### src/rtl/ms_tick_countdown_pkg.sv
// Shared types and constants for the ms tick countdown timer.
// The state encoding here is also used by the debug state output of the top level.
package countdown_pkg;

    typedef enum logic [1:0] {
        IDLE    = 2'd0,
        RUN     = 2'd1,
        PAUSE   = 2'd2,
        EXPIRED = 2'd3
    } state_t;

    localparam int MS_PER_SEC_DEFAULT = 1000;
    localparam int CLK_HZ             = 50_000_000;

endpackage

### src/rtl/ms_sec_borrow_counter.sv
// Two-field (seconds / milliseconds) down counter with borrow.
// load has priority over dec. A load starts a fresh second, so ms is zeroed.
// dec never wraps: once both fields are zero, further decrements are ignored.
// is_last flags the final millisecond (sec==0, ms==1), so the caller can see
// that the next decrement reaches zero.
module ms_sec_borrow_counter
    import countdown_pkg::*;
#(
    parameter int MS_PER_SEC = MS_PER_SEC_DEFAULT,
    parameter int SEC_W      = 8,
    parameter int MS_W       = 10
) (
    input  logic             clk,
    input  logic             rst,
    input  logic             load,
    input  logic             dec,
    input  logic [SEC_W-1:0] load_val,
    output logic [SEC_W-1:0] sec,
    output logic [MS_W-1:0]  ms,
    output logic             is_last
);

    localparam logic [MS_W-1:0] MS_LAST = MS_W'(MS_PER_SEC - 1);

    // Counter fields: load, then decrement with borrow from seconds into ms.
    always_ff @(posedge clk) begin
        if (!rst) begin
            sec <= '0;
            ms  <= '0;
        end else if (load) begin
            sec <= load_val;
            ms  <= '0;
        end else if (dec) begin
            if (ms != '0) begin
                ms <= ms - MS_W'(1);
            end else if (sec != '0) begin
                ms  <= MS_LAST;
                sec <= sec - SEC_W'(1);
            end
        end
    end

    // Last-millisecond detect, looked at together with dec by the caller.
    always_comb begin
        is_last = (sec == '0) && (ms == MS_W'(1));
    end

endmodule

### src/rtl/ms_tick_countdown.sv
// Countdown timer driven by 1 ms ticks, with second/millisecond remaining outputs.
// It drives the tick generator enable and flags expiry to the game FSM.
// Optional build macro AUTO_RELOAD_EN: on expiry the timer reloads the last
// accepted load value and keeps running, which makes it a periodic interval timer.
// Commands are single-cycle strobes sampled at each clock edge; there is no
// valid/ready handshake. Priority is abort > load > start > pause.
module ms_tick_countdown
    import countdown_pkg::*;
#(
    parameter int MS_PER_SEC = MS_PER_SEC_DEFAULT,
    parameter int SEC_W      = 8,
    parameter int MS_W       = 10
) (
    input  logic             clk,
    input  logic             rst,
    input  logic             load,
    input  logic [SEC_W-1:0] load_val,
    input  logic             start,
    input  logic             pause,
    input  logic             abort,
    input  logic             ms_tick,
    output logic             tick_en,
    output logic [SEC_W-1:0] sec_rem,
    output logic [MS_W-1:0]  ms_rem,
    output logic             running,
    output logic             expired,
    output logic             done,
    output logic [1:0]       state_dbg
);

    state_t           state;
    state_t           state_nxt;
    logic             load_ok;
    logic             tick_run;
    logic             expire_evt;
    logic             reload_evt;
    logic             cnt_load;
    logic             cnt_dec;
    logic             cnt_last;
    logic [SEC_W-1:0] cnt_val;
    logic             remain_nz;
    logic             tick_en_d;
    logic             running_d;
    logic             expired_d;
    logic             done_d;

    // A load is only honoured when the timer is not counting.
    assign load_ok    = load && !abort && ((state == IDLE) || (state == EXPIRED));
    // Ticks are consumed only in RUN; abort in the same cycle discards the tick.
    assign tick_run   = (state == RUN) && ms_tick && !abort;
    assign expire_evt = tick_run && cnt_last;
    assign remain_nz  = (sec_rem != '0) || (ms_rem != '0);

`ifdef AUTO_RELOAD_EN
    logic [SEC_W-1:0] shadow;

    // Keep the last accepted load value for reloading on expiry.
    always_ff @(posedge clk) begin
        if (!rst) begin
            shadow <= '0;
        end else if (load_ok) begin
            shadow <= load_val;
        end
    end

    // A zero shadow means nothing to reload; then expiry behaves as one-shot.
    assign reload_evt = expire_evt && (shadow != '0);
    assign cnt_val    = abort ? '0 : (reload_evt ? shadow : load_val);
`else
    assign reload_evt = 1'b0;
    assign cnt_val    = abort ? '0 : load_val;
`endif

    // Abort clears by loading zero; reload replaces the final decrement.
    assign cnt_load = abort || load_ok || reload_evt;
    assign cnt_dec  = tick_run && !reload_evt;

    ms_sec_borrow_counter #(
        .MS_PER_SEC (MS_PER_SEC),
        .SEC_W      (SEC_W),
        .MS_W       (MS_W)
    ) u_counter (
        .clk      (clk),
        .rst      (rst),
        .load     (cnt_load),
        .dec      (cnt_dec),
        .load_val (cnt_val),
        .sec      (sec_rem),
        .ms       (ms_rem),
        .is_last  (cnt_last)
    );

    // State register.
    always_ff @(posedge clk) begin
        if (!rst) begin
            state <= IDLE;
        end else begin
            state <= state_nxt;
        end
    end

    // Next-state logic; expiry outranks a simultaneous pause.
    always_comb begin
        state_nxt = state;
        case (state)
            IDLE: begin
                if (abort || load) begin
                    state_nxt = IDLE;
                end else if (start && remain_nz) begin
                    state_nxt = RUN;
                end
            end
            RUN: begin
                if (abort) begin
                    state_nxt = IDLE;
                end else if (expire_evt && !reload_evt) begin
                    state_nxt = EXPIRED;
                end else if (pause) begin
                    state_nxt = PAUSE;
                end
            end
            PAUSE: begin
                if (abort) begin
                    state_nxt = IDLE;
                end else if (start) begin
                    state_nxt = RUN;
                end
            end
            EXPIRED: begin
                if (abort || load) begin
                    state_nxt = IDLE;
                end
            end
            default: state_nxt = IDLE;
        endcase
    end

    // Output decode from the next state, so registered outputs line up with it.
    always_comb begin
        tick_en_d = (state_nxt == RUN);
        running_d = (state_nxt == RUN);
        done_d    = (state_nxt == EXPIRED);
        expired_d = expire_evt;
    end

    // Output registers.
    always_ff @(posedge clk) begin
        if (!rst) begin
            tick_en <= 1'b0;
            running <= 1'b0;
            done    <= 1'b0;
            expired <= 1'b0;
        end else begin
            tick_en <= tick_en_d;
            running <= running_d;
            done    <= done_d;
            expired <= expired_d;
        end
    end

    // Debug view of the FSM state.
    always_comb begin
        state_dbg = state;
    end

endmodule
### config.mk
export PLATFORM = ihp-sg13g2
export DESIGN_NAME = ms_tick_countdown
export DESIGN_NICKNAME = d
export VERILOG_FILES = /design/src/rtl/ms_tick_countdown_pkg.sv /design/src/rtl/ms_sec_borrow_counter.sv /design/src/rtl/ms_tick_countdown.sv
export SDC_FILE = /design/constraint.sdc
export NUM_CORES = 1
export LEC_CHECK = 0
export BUFFER_PORTS_ARGS = -buffer_cell sg13g2_buf_2
export CAP_MARGIN = 10
export CORE_UTILIZATION = 55
export DETAILED_ROUTE_END_ITERATION = 7
export PLACE_DENSITY_LB_ADDON = 0.25
export SLEW_MARGIN = 20
export SYNTH_ARGS = -nofsm -noshare
export SYNTH_HDL_FRONTEND = slang
export SYNTH_SLANG_ARGS = --single-unit
### constraint.sdc
create_clock -name clk -period 3.45 [get_ports clk]
set_input_delay 0 -clock clk [delete_from_list [all_inputs] [get_ports clk]]
set_output_delay 0 -clock clk [all_outputs]
set_load 0.02 [all_outputs]
### ihp-sg13g2_excerpts/config.mk
# From ihp-sg13g2/config.mk (excerpt)
# The design's config.mk overrides what is set with ?=.
export DONT_USE_CELLS += \
sg13g2_lgcp_1 \
sg13g2_sighold \
sg13g2_slgcp_1 \
sg13g2_dfrbp_2
export MIN_ROUTING_LAYER    ?= Metal2
export MAX_ROUTING_LAYER    ?= Metal5
### ihp-sg13g2_excerpts/tech.lef
# From ihp-sg13g2/lef/sg13g2_tech.lef (excerpt)
LAYER Metal1
  TYPE ROUTING ;
  DIRECTION HORIZONTAL ;
  PITCH 0.42 ;
  WIDTH 0.16 ;
END Metal1
LAYER Metal2
  TYPE ROUTING ;
  DIRECTION VERTICAL ;
  PITCH 0.48 ;
  WIDTH 0.20 ;
END Metal2
LAYER Metal3
  TYPE ROUTING ;
  DIRECTION HORIZONTAL ;
  PITCH 0.42 ;
  WIDTH 0.20 ;
END Metal3
LAYER Metal4
  TYPE ROUTING ;
  DIRECTION VERTICAL ;
  PITCH 0.48 ;
  WIDTH 0.20 ;
END Metal4
LAYER Metal5
  TYPE ROUTING ;
  DIRECTION HORIZONTAL ;
  PITCH 0.42 ;
  WIDTH 0.20 ;
END Metal5
# From ihp-sg13g2/lef/sg13g2_stdcell.lef (excerpt)
SITE CoreSite
  CLASS CORE ;
  SIZE 0.48 BY 3.78 ;
END CoreSite
### ihp-sg13g2_excerpts/setRC.tcl
# From ihp-sg13g2/setRC.tcl (excerpt)
# kohm/um and pF/um, for estimates until the routed wires are extracted.
set_layer_rc -layer Metal2 -resistance 2.53519E-03 -capacitance 1.69121E-04
set_layer_rc -layer Metal3 -resistance 1.54329E-03 -capacitance 1.82832E-04
set_layer_rc -layer Metal4 -resistance 6.31424E-04 -capacitance 1.66454E-04
set_layer_rc -layer Metal5 -resistance 6.84051E-04 -capacitance 8.57431E-05
set_wire_rc -signal -resistance 2.07259E-03 -capacitance 1.73072E-04
set_wire_rc -clock -resistance 2.48603E-03 -capacitance 1.44812E-04
### ihp-sg13g2_excerpts/cells.lib
/* Parts of the Liberty data used for synthesis and timing (excerpt, values as in the source).
   Cells: for some kinds of gate, the type with the most total area after synthesis of the first
   run. Some cells of the worst setup path after layout of the first run are included. Some of that
   path's arcs have their delay table, with only the index points near the path's slews and loads.
   Everything else is left out. */
/* ihp-sg13g2/lib/sg13g2_stdcell_typ_1p20V_25C.lib */
library (sg13g2_stdcell_typ_1p20V_25C) {
  delay_model : table_lookup;
  capacitive_load_unit (1,pf);
  leakage_power_unit : "1pW";
  time_unit : "1ns";
  voltage_unit : "1V";
  nom_temperature : 25;
  nom_voltage : 1.2;
  operating_conditions (sg13g2_stdcell_typ_1p20V_25C) {
    process : 1;
    temperature : 25;
    voltage : 1.2;
  }
  lu_table_template (TIMING_DELAY_7x7ds1) {
    variable_1 : input_net_transition;
    variable_2 : total_output_net_capacitance;
  }
  cell (sg13g2_a21oi_1) {
    area : 9.072;
    cell_leakage_power : 114.477;
    pin (Y) {
      direction : "output";
      function : "!((A1*A2)+B1)";
      max_capacitance : 0.3;
    }
    pin (A1) {
      direction : "input";
      capacitance : 0.00301392;
    }
    pin (A2) {
      direction : "input";
      capacitance : 0.00304949;
    }
    pin (B1) {
      direction : "input";
      capacitance : 0.00287829;
    }
  }
  cell (sg13g2_and2_1) {
    area : 9.072;
    pin (X) {
      direction : "output";
      function : "(A*B)";
      max_capacitance : 0.3;
      timing () {
        related_pin : "A";
        timing_sense : positive_unate;
        timing_type : combinational;
        cell_fall (TIMING_DELAY_7x7ds1) {
          index_1 ("0.3294, 0.6408");
          index_2 ("0.001, 0.0234");
          values ( \
            "0.140165, 0.202738", \
            "0.17905, 0.249424" \
          );
        }
      }
    }
    pin (A) {
      direction : "input";
      capacitance : 0.00254256;
    }
    pin (B) {
      direction : "input";
      capacitance : 0.00253612;
    }
  }
  cell (sg13g2_dfrbpq_1) {
    area : 48.9888;
    cell_leakage_power : 510.516;
    pin (Q) {
      direction : "output";
      function : "IQ";
      max_capacitance : 0.3;
      timing () {
        related_pin : "CLK";
        timing_sense : non_unate;
        timing_type : rising_edge;
        cell_rise (TIMING_DELAY_7x7ds1) {
          index_1 ("0.0186, 0.0966, 0.174");
          index_2 ("0.001, 0.0234, 0.039");
          values ( \
            "0.156312, 0.221556, 0.264872", \
            "0.193883, 0.259702, 0.303134", \
            "0.219552, 0.28525, 0.328671" \
          );
        }
      }
    }
    pin (CLK) {
      direction : "input";
      capacitance : 0.00276968;
    }
    pin (D) {
      direction : "input";
      capacitance : 0.00141962;
    }
    pin (RESET_B) {
      direction : "input";
      capacitance : 0.00508666;
    }
    ff (IQ,IQN) {
      clear : "RESET_B'";
      clocked_on : "CLK";
      next_state : "D";
    }
  }
  cell (sg13g2_nand3_1) {
    area : 9.072;
    pin (Y) {
      direction : "output";
      function : "!(A*B*C)";
      max_capacitance : 0.3;
      timing () {
        related_pin : "B";
        timing_sense : negative_unate;
        timing_type : combinational;
        cell_fall (TIMING_DELAY_7x7ds1) {
          index_1 ("0.0966, 0.174, 0.3294");
          index_2 ("0.0234, 0.039");
          values ( \
            "0.223065, 0.316535", \
            "0.254611, 0.349713", \
            "0.308527, 0.411013" \
          );
        }
      }
    }
    pin (A) {
      direction : "input";
      capacitance : 0.00287977;
    }
    pin (B) {
      direction : "input";
      capacitance : 0.00300949;
    }
    pin (C) {
      direction : "input";
      capacitance : 0.00297917;
    }
  }
  cell (sg13g2_nand3b_1) {
    area : 12.7008;
    pin (Y) {
      direction : "output";
      function : "!(!A_N*B*C)";
      max_capacitance : 0.3;
      timing () {
        related_pin : "C";
        timing_sense : negative_unate;
        timing_type : combinational;
        cell_fall (TIMING_DELAY_7x7ds1) {
          index_1 ("0.0966, 0.174, 0.3294");
          index_2 ("0.001, 0.0234");
          values ( \
            "0.0852217, 0.226951", \
            "0.10193, 0.253028", \
            "0.125252, 0.297875" \
          );
        }
      }
    }
    pin (A_N) {
      direction : "input";
      capacitance : 0.00222256;
    }
    pin (B) {
      direction : "input";
      capacitance : 0.00297309;
    }
    pin (C) {
      direction : "input";
      capacitance : 0.00298984;
    }
  }
  cell (sg13g2_nor4_2) {
    area : 21.7728;
    pin (Y) {
      direction : "output";
      function : "!(A+B+C+D)";
      max_capacitance : 0.6;
      timing () {
        related_pin : "D";
        timing_sense : negative_unate;
        timing_type : combinational;
        cell_rise (TIMING_DELAY_7x7ds1) {
          index_1 ("0.0966, 0.174");
          index_2 ("0.001, 0.0468");
          values ( \
            "0.0865372, 0.365531", \
            "0.10441, 0.392836" \
          );
        }
      }
    }
    pin (A) {
      direction : "input";
      capacitance : 0.00575888;
    }
    pin (B) {
      direction : "input";
      capacitance : 0.00571716;
    }
    pin (C) {
      direction : "input";
      capacitance : 0.00567206;
    }
    pin (D) {
      direction : "input";
      capacitance : 0.00553397;
    }
  }
  cell (sg13g2_o21ai_1) {
    area : 9.072;
    cell_leakage_power : 126.64;
    pin (Y) {
      direction : "output";
      function : "!((A1+A2)*B1)";
      max_capacitance : 0.3;
      timing () {
        related_pin : "A1";
        timing_sense : negative_unate;
        timing_type : combinational;
        cell_rise (TIMING_DELAY_7x7ds1) {
          index_1 ("0.0186, 0.0966, 0.174");
          index_2 ("0.001, 0.0234");
          values ( \
            "0.0668415, 0.223627", \
            "0.0953483, 0.256032", \
            "0.113884, 0.283765" \
          );
        }
      }
    }
    pin (A1) {
      direction : "input";
      capacitance : 0.00337155;
    }
    pin (A2) {
      direction : "input";
      capacitance : 0.0033406;
    }
    pin (B1) {
      direction : "input";
      capacitance : 0.00320963;
    }
  }
}
# [Yosys cells after proc, flatten, opt, wreduce, memory -nomap -nowiden]
# Index checks and enable logic that the tools add are counted.
# W data, S select, Z words.
[word_totals] register_bits=23 latch_bits=0 mem_bits_rw=0 romBits=0 in_bits=15 out_inout_bits=24 n_memories=0
[classes] addsub=2 n_mul=0 n_div=0 order_cmp=0 n_eq_ne=7 shifts=0 mux=16 bitwise_logic=1 reduce_logical=22
[op_table] op="$mux W8" count=5
[op_table] op="$mux W10" count=2
[op_table] op="$mux W2" count=8
[op_table] op="$eq A10 B1 Y1 const B" count=1
[op_table] op="$reduce_bool A10 Y1" count=1
[op_table] op="$sub A10 B1 Y10 const B" count=1
[op_table] op="$logic_not A8 Y1" count=1
[op_table] op="$pmux W2 S4" count=1
[op_table] op="$reduce_bool A8 Y1" count=1
[op_table] op="$sub A8 B1 Y8 const B" count=1
[op_table] op="$logic_and A1 B1 Y1" count=7
[op_table] op="$eq A2 B2 Y1 const B" count=3
[op_table] op="$reduce_bool A2 Y1" count=3
[op_table] op="$eq A2 B1 Y1 const B" count=2
[op_table] op="$logic_or A1 B1 Y1" count=4
[op_table] op="$reduce_and A3 Y1" count=1
[op_table] op="$logic_not A2 Y1" count=1
[op_table] op="$ne A2 B1 Y1 const B" count=1
[op_table] op="$reduce_and A2 Y1" count=1
[op_table] op="$reduce_or A2 Y1" count=1
[op_table] op="$logic_not A1 Y1" count=1
[op_table] op="$not A1 Y1" count=1

# [Depth between registers and ports, before layout]
# Gate-level depths: netlist of the first run.
[depth] ltp_word=8 depth_mapped=7 mapped_depth_nobuf=5

# [Modules after synthesis]
# A second synthesis of the first run with hierarchy kept.
[hier_totals] hier_cells=162 hier_area_um2=2494.7
[by_module_without_submodules] module="ms_sec_borrow_counter" n_inst=1 cells_each=112 area_per_inst_um2=1803.5 seq_area_each_um2=881.8
[by_module_without_submodules] module="ms_tick_countdown" n_inst=1 cells_each=50 area_per_inst_um2=691.2 seq_area_each_um2=244.9

# [Worst setup path before layout of the first run]
# No wires, ideal clock.
[synth_timing] path_type="register to register" from="register state[0] (netlist: state_dbg[0])" to="register u_counter.ms[9]" setup_time_ps=126 arrival_ps=1077 t_required_ps=3324 slack_ps=2246 path_stages_with_launch=7 path_cell_list="dfrbpq_1 nand3b_1 nor4_2 buf_8 nand4_1 o21ai_1 a21oi_1"
[synth_between] elab_chain_cells=5
[synth_lines] item="start: declaration" line="ms_tick_countdown.sv:31" source="state_t state;"
[synth_lines] item="start signal: assignment" line="ms_tick_countdown.sv:98" source="state <= state_nxt;"
[synth_lines] item="$eq A2 B2 Y1 or $logic_not A2 Y1 (tied branches)" line="ms_tick_countdown.sv:48" source="assign load_ok = load && !abort && ((state == IDLE) || (state == EXPIRED));"
[synth_lines] item="$logic_or A1 B1 Y1" line="ms_tick_countdown.sv:48"
[synth_lines] item="$logic_and A1 B1 Y1" line="ms_tick_countdown.sv:48"
[synth_lines] item="$logic_or A1 B1 Y1" line="ms_tick_countdown.sv:75" source="assign cnt_load = abort || load_ok || reload_evt;"
[synth_lines] item="$reduce_or A2 Y1 (no source line)"
[synth_lines] item="end signal: assignment" line="ms_sec_borrow_counter.sv:35" source="ms <= ms - MS_W'(1);"
[synth_lines] item="end: declaration" line="ms_sec_borrow_counter.sv:19" source="output logic [MS_W-1:0] ms,"
# Several ways; a longest one is shown, not always the timed one.
# A chain may end at the register's enable or synchronous reset.

# [Final worst setup path of the first run]
[layout_timing] from="register state[0] (netlist: state_dbg[0])" to="register u_counter.sec[2]"
[layout_between] elab_chain_cells=6
[layout_lines] item="$eq A2 B2 Y1 or $logic_not A2 Y1 (tied branches)" line="ms_tick_countdown.sv:48"
[layout_lines] item="$logic_or A1 B1 Y1" line="ms_tick_countdown.sv:48"
[layout_lines] item="$logic_and A1 B1 Y1" line="ms_tick_countdown.sv:48"
[layout_lines] item="$logic_or A1 B1 Y1" line="ms_tick_countdown.sv:75"
[layout_lines] item="$ne A2 B1 Y1 (no source line) or $reduce_bool A2 Y1 (tied branches)"
[layout_lines] item="$reduce_and A3 Y1 (no source line)"
[layout_lines] item="end signal: assignment" line="ms_sec_borrow_counter.sv:31" source="sec <= load_val;"
[layout_lines] item="end signal: assignment" line="ms_sec_borrow_counter.sv:38" source="sec <= sec - SEC_W'(1);"
[layout_lines] item="end: declaration" line="ms_sec_borrow_counter.sv:18" source="output logic [SEC_W-1:0] sec,"
# Several ways; a longest one is shown, not always the timed one.

# [The excerpt's cells in the synthesized netlist of the first run]
[synth_cells_by_type] lib_cell="dfrbpq_1" count=23 area_um2=1126.7
[synth_cells_by_type] lib_cell="a21oi_1" count=15 area_um2=136.1
[synth_cells_by_type] lib_cell="o21ai_1" count=15 area_um2=136.1
[synth_cells_by_type] lib_cell="nor4_2" count=5 area_um2=108.9
[synth_cells_by_type] lib_cell="nand3_1" count=9 area_um2=81.6
[synth_cells_by_type] lib_cell="nand3b_1" count=4 area_um2=50.8
[synth_cells_by_type] lib_cell="and2_1" count=5 area_um2=45.4
[synth_cells_by_type] lib_cell="types not in the excerpt (22)" count=78 area_um2=749.2
[synth_cells_by_type] lib_cell="all cells" count=154 area_um2=2434.8

# [Slew, load and delay along the final worst setup path of the first run]
# Extracted parasitics: loads include the wires, and delays are computed at the effective capacitance, not at the whole load.
[layout_launch] path_type="register to register" launch_clk_at_ns=0.1918
[layout_arcs] lib_cell="dfrbpq_1" arc="CLK->Q" edges="rise->rise" wire_delay_in_ns=0.0000 input_slew_ns=0.0663 load_cap_pF=0.0334 cell_delay_ns=0.2726 t_out_ns=0.4644
[layout_arcs] lib_cell="nand3b_1" arc="C->Y" edges="rise->fall" wire_delay_in_ns=0.0002 input_slew_ns=0.1408 load_cap_pF=0.0127 cell_delay_ns=0.1718 t_out_ns=0.6364
[layout_arcs] lib_cell="nor4_2" arc="D->Y" edges="fall->rise" wire_delay_in_ns=0.0001 input_slew_ns=0.1330 load_cap_pF=0.0282 cell_delay_ns=0.2632 t_out_ns=0.8998
[layout_arcs] lib_cell="nand3_1" arc="B->Y" edges="rise->fall" wire_delay_in_ns=0.0001 input_slew_ns=0.2898 load_cap_pF=0.0367 cell_delay_ns=0.3801 t_out_ns=1.2799
[layout_arcs] lib_cell="and2_1" arc="A->X" edges="fall->fall" wire_delay_in_ns=0.0006 input_slew_ns=0.3357 load_cap_pF=0.0131 cell_delay_ns=0.1746 t_out_ns=1.4551
[layout_arcs] lib_cell="o21ai_1" arc="A1->Y" edges="fall->rise" wire_delay_in_ns=0.0002 input_slew_ns=0.0569 load_cap_pF=0.0024 cell_delay_ns=0.0907 t_out_ns=1.5461
[layout_path_end] arrival_ns=1.5461 t_required_ns=3.5129 slack_ns=1.9668

==> results of run 1 <==
## power groups by stage
stage	Sequential, W	Combinational, W	Clock [W]
3_3_place_gp	0.000376	0.0000502	0
2_1_floorplan	0.000378	0.0000310	0
4_1_cts	0.000369	0.0000533	0.0000873
5_1_grt	0.000369	0.0000602	0.0000959
3_5_place_dp	0.000376	0.0000510	0
6_report	0.000369	0.0000541	0.0000837
## synth_stat cells (all sizes together), types with 4 or more instances
cell type,count
nand4,9
dfrbpq,23
nand2b,5
nor3,6
nand3,9
and2,5
buf,6
o21ai,15
inv,7
a21oi,15
nand2,11
nor4,7
nor2,13
nand3b,4
## tightest hold or removal path, cell delays in order
cell     delay, ps
buf_2           60
a22oi_1         60
a21oi_1         60
## final cells by class
cell class                 count  area share [%]
inverter                       7           1.281
tie                           23           5.613
multi-input combinational    117           39.54
sequential                    23           37.89
timing repair buffer          44           13.97
clock buffer                   5           1.525
clock inverter                 1          0.1830
## flip-flops by register name, summed over array words and instances (netlist names)
signal and flops:
running 1, expired 1, u_counter.ms 10, u_counter.sec 8, state_dbg 2, done 1
## path summary, 6_finish.rpt
kind / end / slack, ps / start
setup / recovery: u_counter.sec[2] / 1970 / state_dbg[0]
hold / removal: u_counter.sec[6] / 20 / load_val[6]
setup reg to reg: u_counter.sec[2] / 1970 / state_dbg[0]
hold reg to reg: u_counter.ms[5] / 340 / u_counter.ms[5]
## per-stage QoR
stage / hold WS (ps) / utilization [%] / area, sq um / power (W)
floorplan: 86.54 / - / 2595 / 0.0004093
global placement: 174.2 / 67.52 / 2874 / 0.0004262
detailed placement: 177.8 / 67.52 / 2874 / 0.0004272
CTS: 8.753 / 69.86 / 2974 / 0.0005095
global route: 4.765 / 69.86 / 2974 / 0.0005247
finish: 18.06 / 69.86 / 2974 / 0.0005071
## logic make-up (layout without fill, tap and decap cells)
family          count (synthesis)  after routing
simple gates                   78             78
compound gates                 33             33
flops                          23             23
buf+inv                        13             57
xor+xnor                        5              5
other cells                     1             23
mux                             1              1
## metal layers
metal   part of all wire [%]  track usage, %  up-vias
Metal4                   4.8               0        0
Metal1                     -               -      674
Metal2                    53           17.00      554
Metal5                     0               0        -
Metal3                    43           10.19       45
## timing repair
action                                 4_1_cts  5_1_grt
endpoints found under the hold margin        3        0
setup buffers                                0        0
hold buffers                                 3        0
==> impl_results.md, run 1 <==
* Clock Pin Slew Worst Setup and Hold Paths at 70 ps
* Area leader, netlist: dfrbpq_1
* Worst hold path depth at 3
* Commonest non-fill, non-tap cell in the layout: buf_2
* Die footprint at 10310 sq um
* Worst path bufs/invs at 0
* Critical Path AT at 1550 ps
* Final TNS setup at 0 ps
* Area of the multi-input gates at 1176 sq um
* DP HPWL at 3826 um
* Switch Pwr at 0.00009037 W
* FF+latch area at 1127 sq um
* Final WL at 4715 um
* Slew headroom at 86.61%
* Compound-gate portion of the synthesized area at 12.51%
* Count of different cell masters after synthesis at 29
* Cell Area, Synth at 2435 sq um
* Crit path time final at 1483 ps
* Metal4 wire len at 224 um
* CP cell instances: nand3b_1 > nor4_2 > nand3_1 > and2_1 > o21ai_1
* Core area at 4257 sq um
* Avg WL per Cell at 21.43 um
* Slowest cell on the critical path: nand3_1
* Post-Layout Cell Count at 220
* Overall global routing resource usage at 6.566%
* Vias at 1273
* Crit path kind: reg2reg
* Largest family of logic cells by synthesized area: simple AND/OR/NAND/NOR gates
* Area Overhead vs Synth at 22.13%
* Largest net degree at the start of global routing at 9
* Avg Cell Area, Syn at 15.81 sq um
* Fill cells at 223
* Part of the Yosys area used for sequential elements at 46.28%
* RSZ-0062 raised after global routing: false
* Worst path required time at 3510 ps
* Critical Path Stages at 5
* Layout cell share with drive strength beyond 1 at 22.27%
* Iter 0 DRT Violations at 112
* Sequential share of power at 72.8%
* Clock Skews at 11.99 ps
* Syn. warnings at 1
* CP top delay family: simple AND/OR/NAND/NOR gates
* Starting Density at 57.20%
* Startpoint Class: flop
* Mapped Cells at 154
* Hold Vio Cnt, Final at 0
* PnR worst setup slack at 1967 ps
* Total congestion overflow at 0
* CTS Buf Count at 5
* Metal3 Routed Length at 2005 um
* Die Width at 101.5 um
* CTS tree: done
* Worst Setup End Kind: flop
* Nets at 236
* Final setup viols at 0
* Max-fanout violation count at 0
* Max-cap violations at 0
* Remaining antenna violation count at 0
* Peak VDD IR at 1219 uV
* First-pass GRT wire length at 7660 um
* Type of the most critical hold path: in2reg
* Max stage delay on crit path at 380 ps
* N_taps at 0
* Xor-xnor portion of the synthesized cell area at 2.981%
* Crit-path max FO at 7
* Port Buffer Count at 38
* First-pass DRT Iterations at 4
* Mux share of post-synthesis cell area at 0.7452%
* Ant diodes at 0
* Leak at 92.14 nW
* Clock Latency Late Sink at 200 ps
* Routed length on Metal2 at 2486 um
* Status: finished, final reports clean
* Final Cycle Share at 42.99%
* Pins Over Slew Limit at 0
* Combinational power share at 10.7%
* Most frequent cells in the layout: buf_2, dfrbpq_1, tiehi, o21ai_1, a21oi_1
* DRC at 0
* FF+latch count, synth at 23
* Vias in the first global route at 1278
* Fmax at 674.2 MHz
* R2R depth at 5
* Clk root buf: buf_2
* PostCTS Resize Cnt at 0
* Top post-synthesis cells by area: dfrbpq_1, a21oi_1, o21ai_1, nor4_2, nand4_1
* Switching part of the total at 17.82%
* Row cnt at 17
* Gpl congestion at 0.4907
* Simple-Gate Fraction of Synth Area at 32.04%
* Worst-Margin Slew at 335.7 ps
* Placed Cells incl. Taps at 211
* Vias per inst at 5.786
* Pre-CTS setup slack at 2027 ps
* Yosys top cell area share at 46.28%
* Power Density at 170.5 nW/um^2
* Clock network fraction of design power at 16.5%
* Initial antenna violation count at 0
* H-Tree Depth at 2
* Internal at 0.0004167 W
* Sink Count at 23
* Clk buf depth at 2
* Most used DFF post-synth: dfrbpq_1
* Die Span Y at 101.5 um
* # IOs at 39
Power figures use the tool's default switching activity.
==> inputs of run 2 (changes only) <==
--- a/config.mk
+++ b/config.mk
@@ -7,7 +7,7 @@
 export LEC_CHECK = 0
 export BUFFER_PORTS_ARGS = -buffer_cell sg13g2_buf_2
 export CAP_MARGIN = 10
-export CORE_UTILIZATION = 55
+export CORE_UTILIZATION = 48
 export DETAILED_ROUTE_END_ITERATION = 7
 export PLACE_DENSITY_LB_ADDON = 0.25
 export SLEW_MARGIN = 20
==> constraint.sdc (replaced) <==
create_clock -name clk -period 1.3 [get_ports clk]
set_input_delay 0 -clock clk [delete_from_list [all_inputs] [get_ports clk]]
set_output_delay 0 -clock clk [all_outputs]
set_load 0.02 [all_outputs]
==> run 2 against run 1 <==
  * Cell count up 5.9%
  * Core utilization decreased by 5.0 points
  * Non-clock buffer count is 13 higher
  * Critical path type unchanged
==> impl_results.md, run 2 (same netlist as run 1, synthesis figures left out) <==
* H-Tree Depth at 2
* Vias per inst at 5.820
* Die Span Y at 106.2 um
* Vias in the first global route at 1328
* Crit-path max FO at 7
* Row cnt at 18
* Final WL at 5454 um
* Startpoint Class: flop
* Critical Path AT at 1300 ps
* Post-Layout Cell Count at 233
* Clk buf depth at 2
* Ant diodes at 0
* Clock Latency Late Sink at 190 ps
* Crit path kind: reg2reg
* Overall global routing resource usage at 6.998%
* Post-route cell area at 3112 sq um
* Peak VDD IR at 2276 uV
* Die footprint at 11280 sq um
* Total congestion overflow at 0
* Clk root buf: buf_4
* Max-cap violations at 0
* Most frequent cells in the layout: buf_2, tiehi, dfrbpq_1, o21ai_1, a21oi_1
* Remaining antenna violation count at 0
* First-pass DRT Iterations at 4
* Placed cell areas at 2934 sq um
* Max-fanout violation count at 0
* Starting Density at 50.72%
* Initial antenna violation count at 0
* Fmax at 812.5 MHz
* Worst path required time at 1370 ps
* Final Cycle Share at 94.68%
* Port Buffer Count at 38
* Layout cell share with drive strength beyond 1 at 25.32%
* Core area at 4801 sq um
* PnR worst setup slack at 69.21 ps
* Slew headroom at 88.89%
* Sink Count at 23
* Worst Setup End Kind: flop
* CP cell instances: nor4_2 > nor2b_2 > nand4_1 > or2_1 > o21ai_1
* Final core utilization at 64.81%
* Final setup viols at 0
* N_taps at 0
* Commonest non-fill, non-tap cell in the layout: buf_2
* Metal4 wire len at 254 um
* Slowest cell on the critical path: nor4_2
* Pre-CTS setup slack at 39.43 ps
* CTS tree: done
* Avg WL per Cell at 23.41 um
* Clock Skews at 2.163 ps
* Crit path time final at 1231 ps
* Metal3 Routed Length at 2235 um
* Clock Pin Slew Worst Setup and Hold Paths at 50 ps
* Nets at 249
* Most flops, register: u_counter.ms
* Die Width at 106.2 um
* Hold Vio Cnt, Final at 0
* DRC at 0
* CTS Buf Count at 5
* Gpl congestion at 0.5286
* Pins Over Slew Limit at 0
* Routed length on Metal2 at 2964 um
* # IOs at 39
* Area Overhead vs Synth at 27.79%
* Status: finished, final reports clean
* Worst-Margin Slew at 278.5 ps
* Largest net degree at the start of global routing at 9
* Leak at 120.0 nW
* Type of the most critical hold path: in2reg
* Power Density at 464.9 nW/um^2
* Vias at 1356
* Max reg flops at 10
* DP HPWL at 4300 um
* Max stage delay on crit path at 280 ps
* Iter 0 DRT Violations at 112
* First-pass GRT wire length at 8546 um
* Placed Cells incl. Taps at 219
## run 2: cell count changes in the layout (fill, tap and decap cells not counted), sizes merged
cell         before  now
buf              46   61
dlygate4sd3       3    1
## run 2: path summary, 6_finish.rpt
path / start / to / slack (ps) / cells after the start
max: u_counter.sec[1] / u_counter.sec[4] / 70 / 5
min: rst / state_dbg[1] / 6 / 2
max reg2reg: u_counter.sec[1] / u_counter.sec[4] / 70 / 5
min reg2reg: u_counter.ms[5] / u_counter.ms[5] / 330 / 2
## run 2: power breakdown
part           total [W]  switching (W)  internal (W)
registers       0.000987      0.0000127      0.000974
clock network   0.000301       0.000157      0.000144
logic           0.000158      0.0000912     0.0000670
## run 2: stage by stage
stage / power [W] / setup TNS (ps) / hold WS (ps)
after CTS: 0.001440 / 0 / 3.025
after global routing: 0.001501 / -1.399 / 1.530
after floorplan: 0.001086 / 0 / 86.54
after detailed placement: 0.001140 / 0 / 190.4
after global placement: 0.001136 / 0 / 172.0
final: 0.001447 / 0 / 5.815
## run 2: per-layer routing
layer,vias to the layer above,part of all wire [%],GRT usage [%]
Metal1,703,-,-
Metal2,610,54,18.70
Metal3,43,41,10.32
Metal4,0,4.7,0
Metal5,-,0,0
## run 2: what timing repair did
| action | 4_1_cts | 5_1_grt |
|---|---|---|
| gates resized for setup | 0 | 7 |
| endpoints found under the hold margin | 1 | 0 |
| setup endpoints to repair | 0 | 14 |
| hold buffers | 1 | 0 |
| setup buffers | 0 | 7 |
## run 2: layout make-up
type                       count  area, sq um
sequential                    23         1130
timing repair buffer          57        508.0
inverter                       7        38.10
fill                         257         1689
clock inverter                 1        5.443
tie                           23        166.9
multi-input combinational    117         1190
clock buffer                   5        72.58
## run 2: worst max-delay path, delay by kind of cell (launching register included)
| family | cells | cell delay, ps |
|---|---|---|
| AND/OR/NAND/NOR | 4 | 830 |
| AO/OA/AOI/OAI | 1 | 40 |
| flip-flops | 1 | 240 |
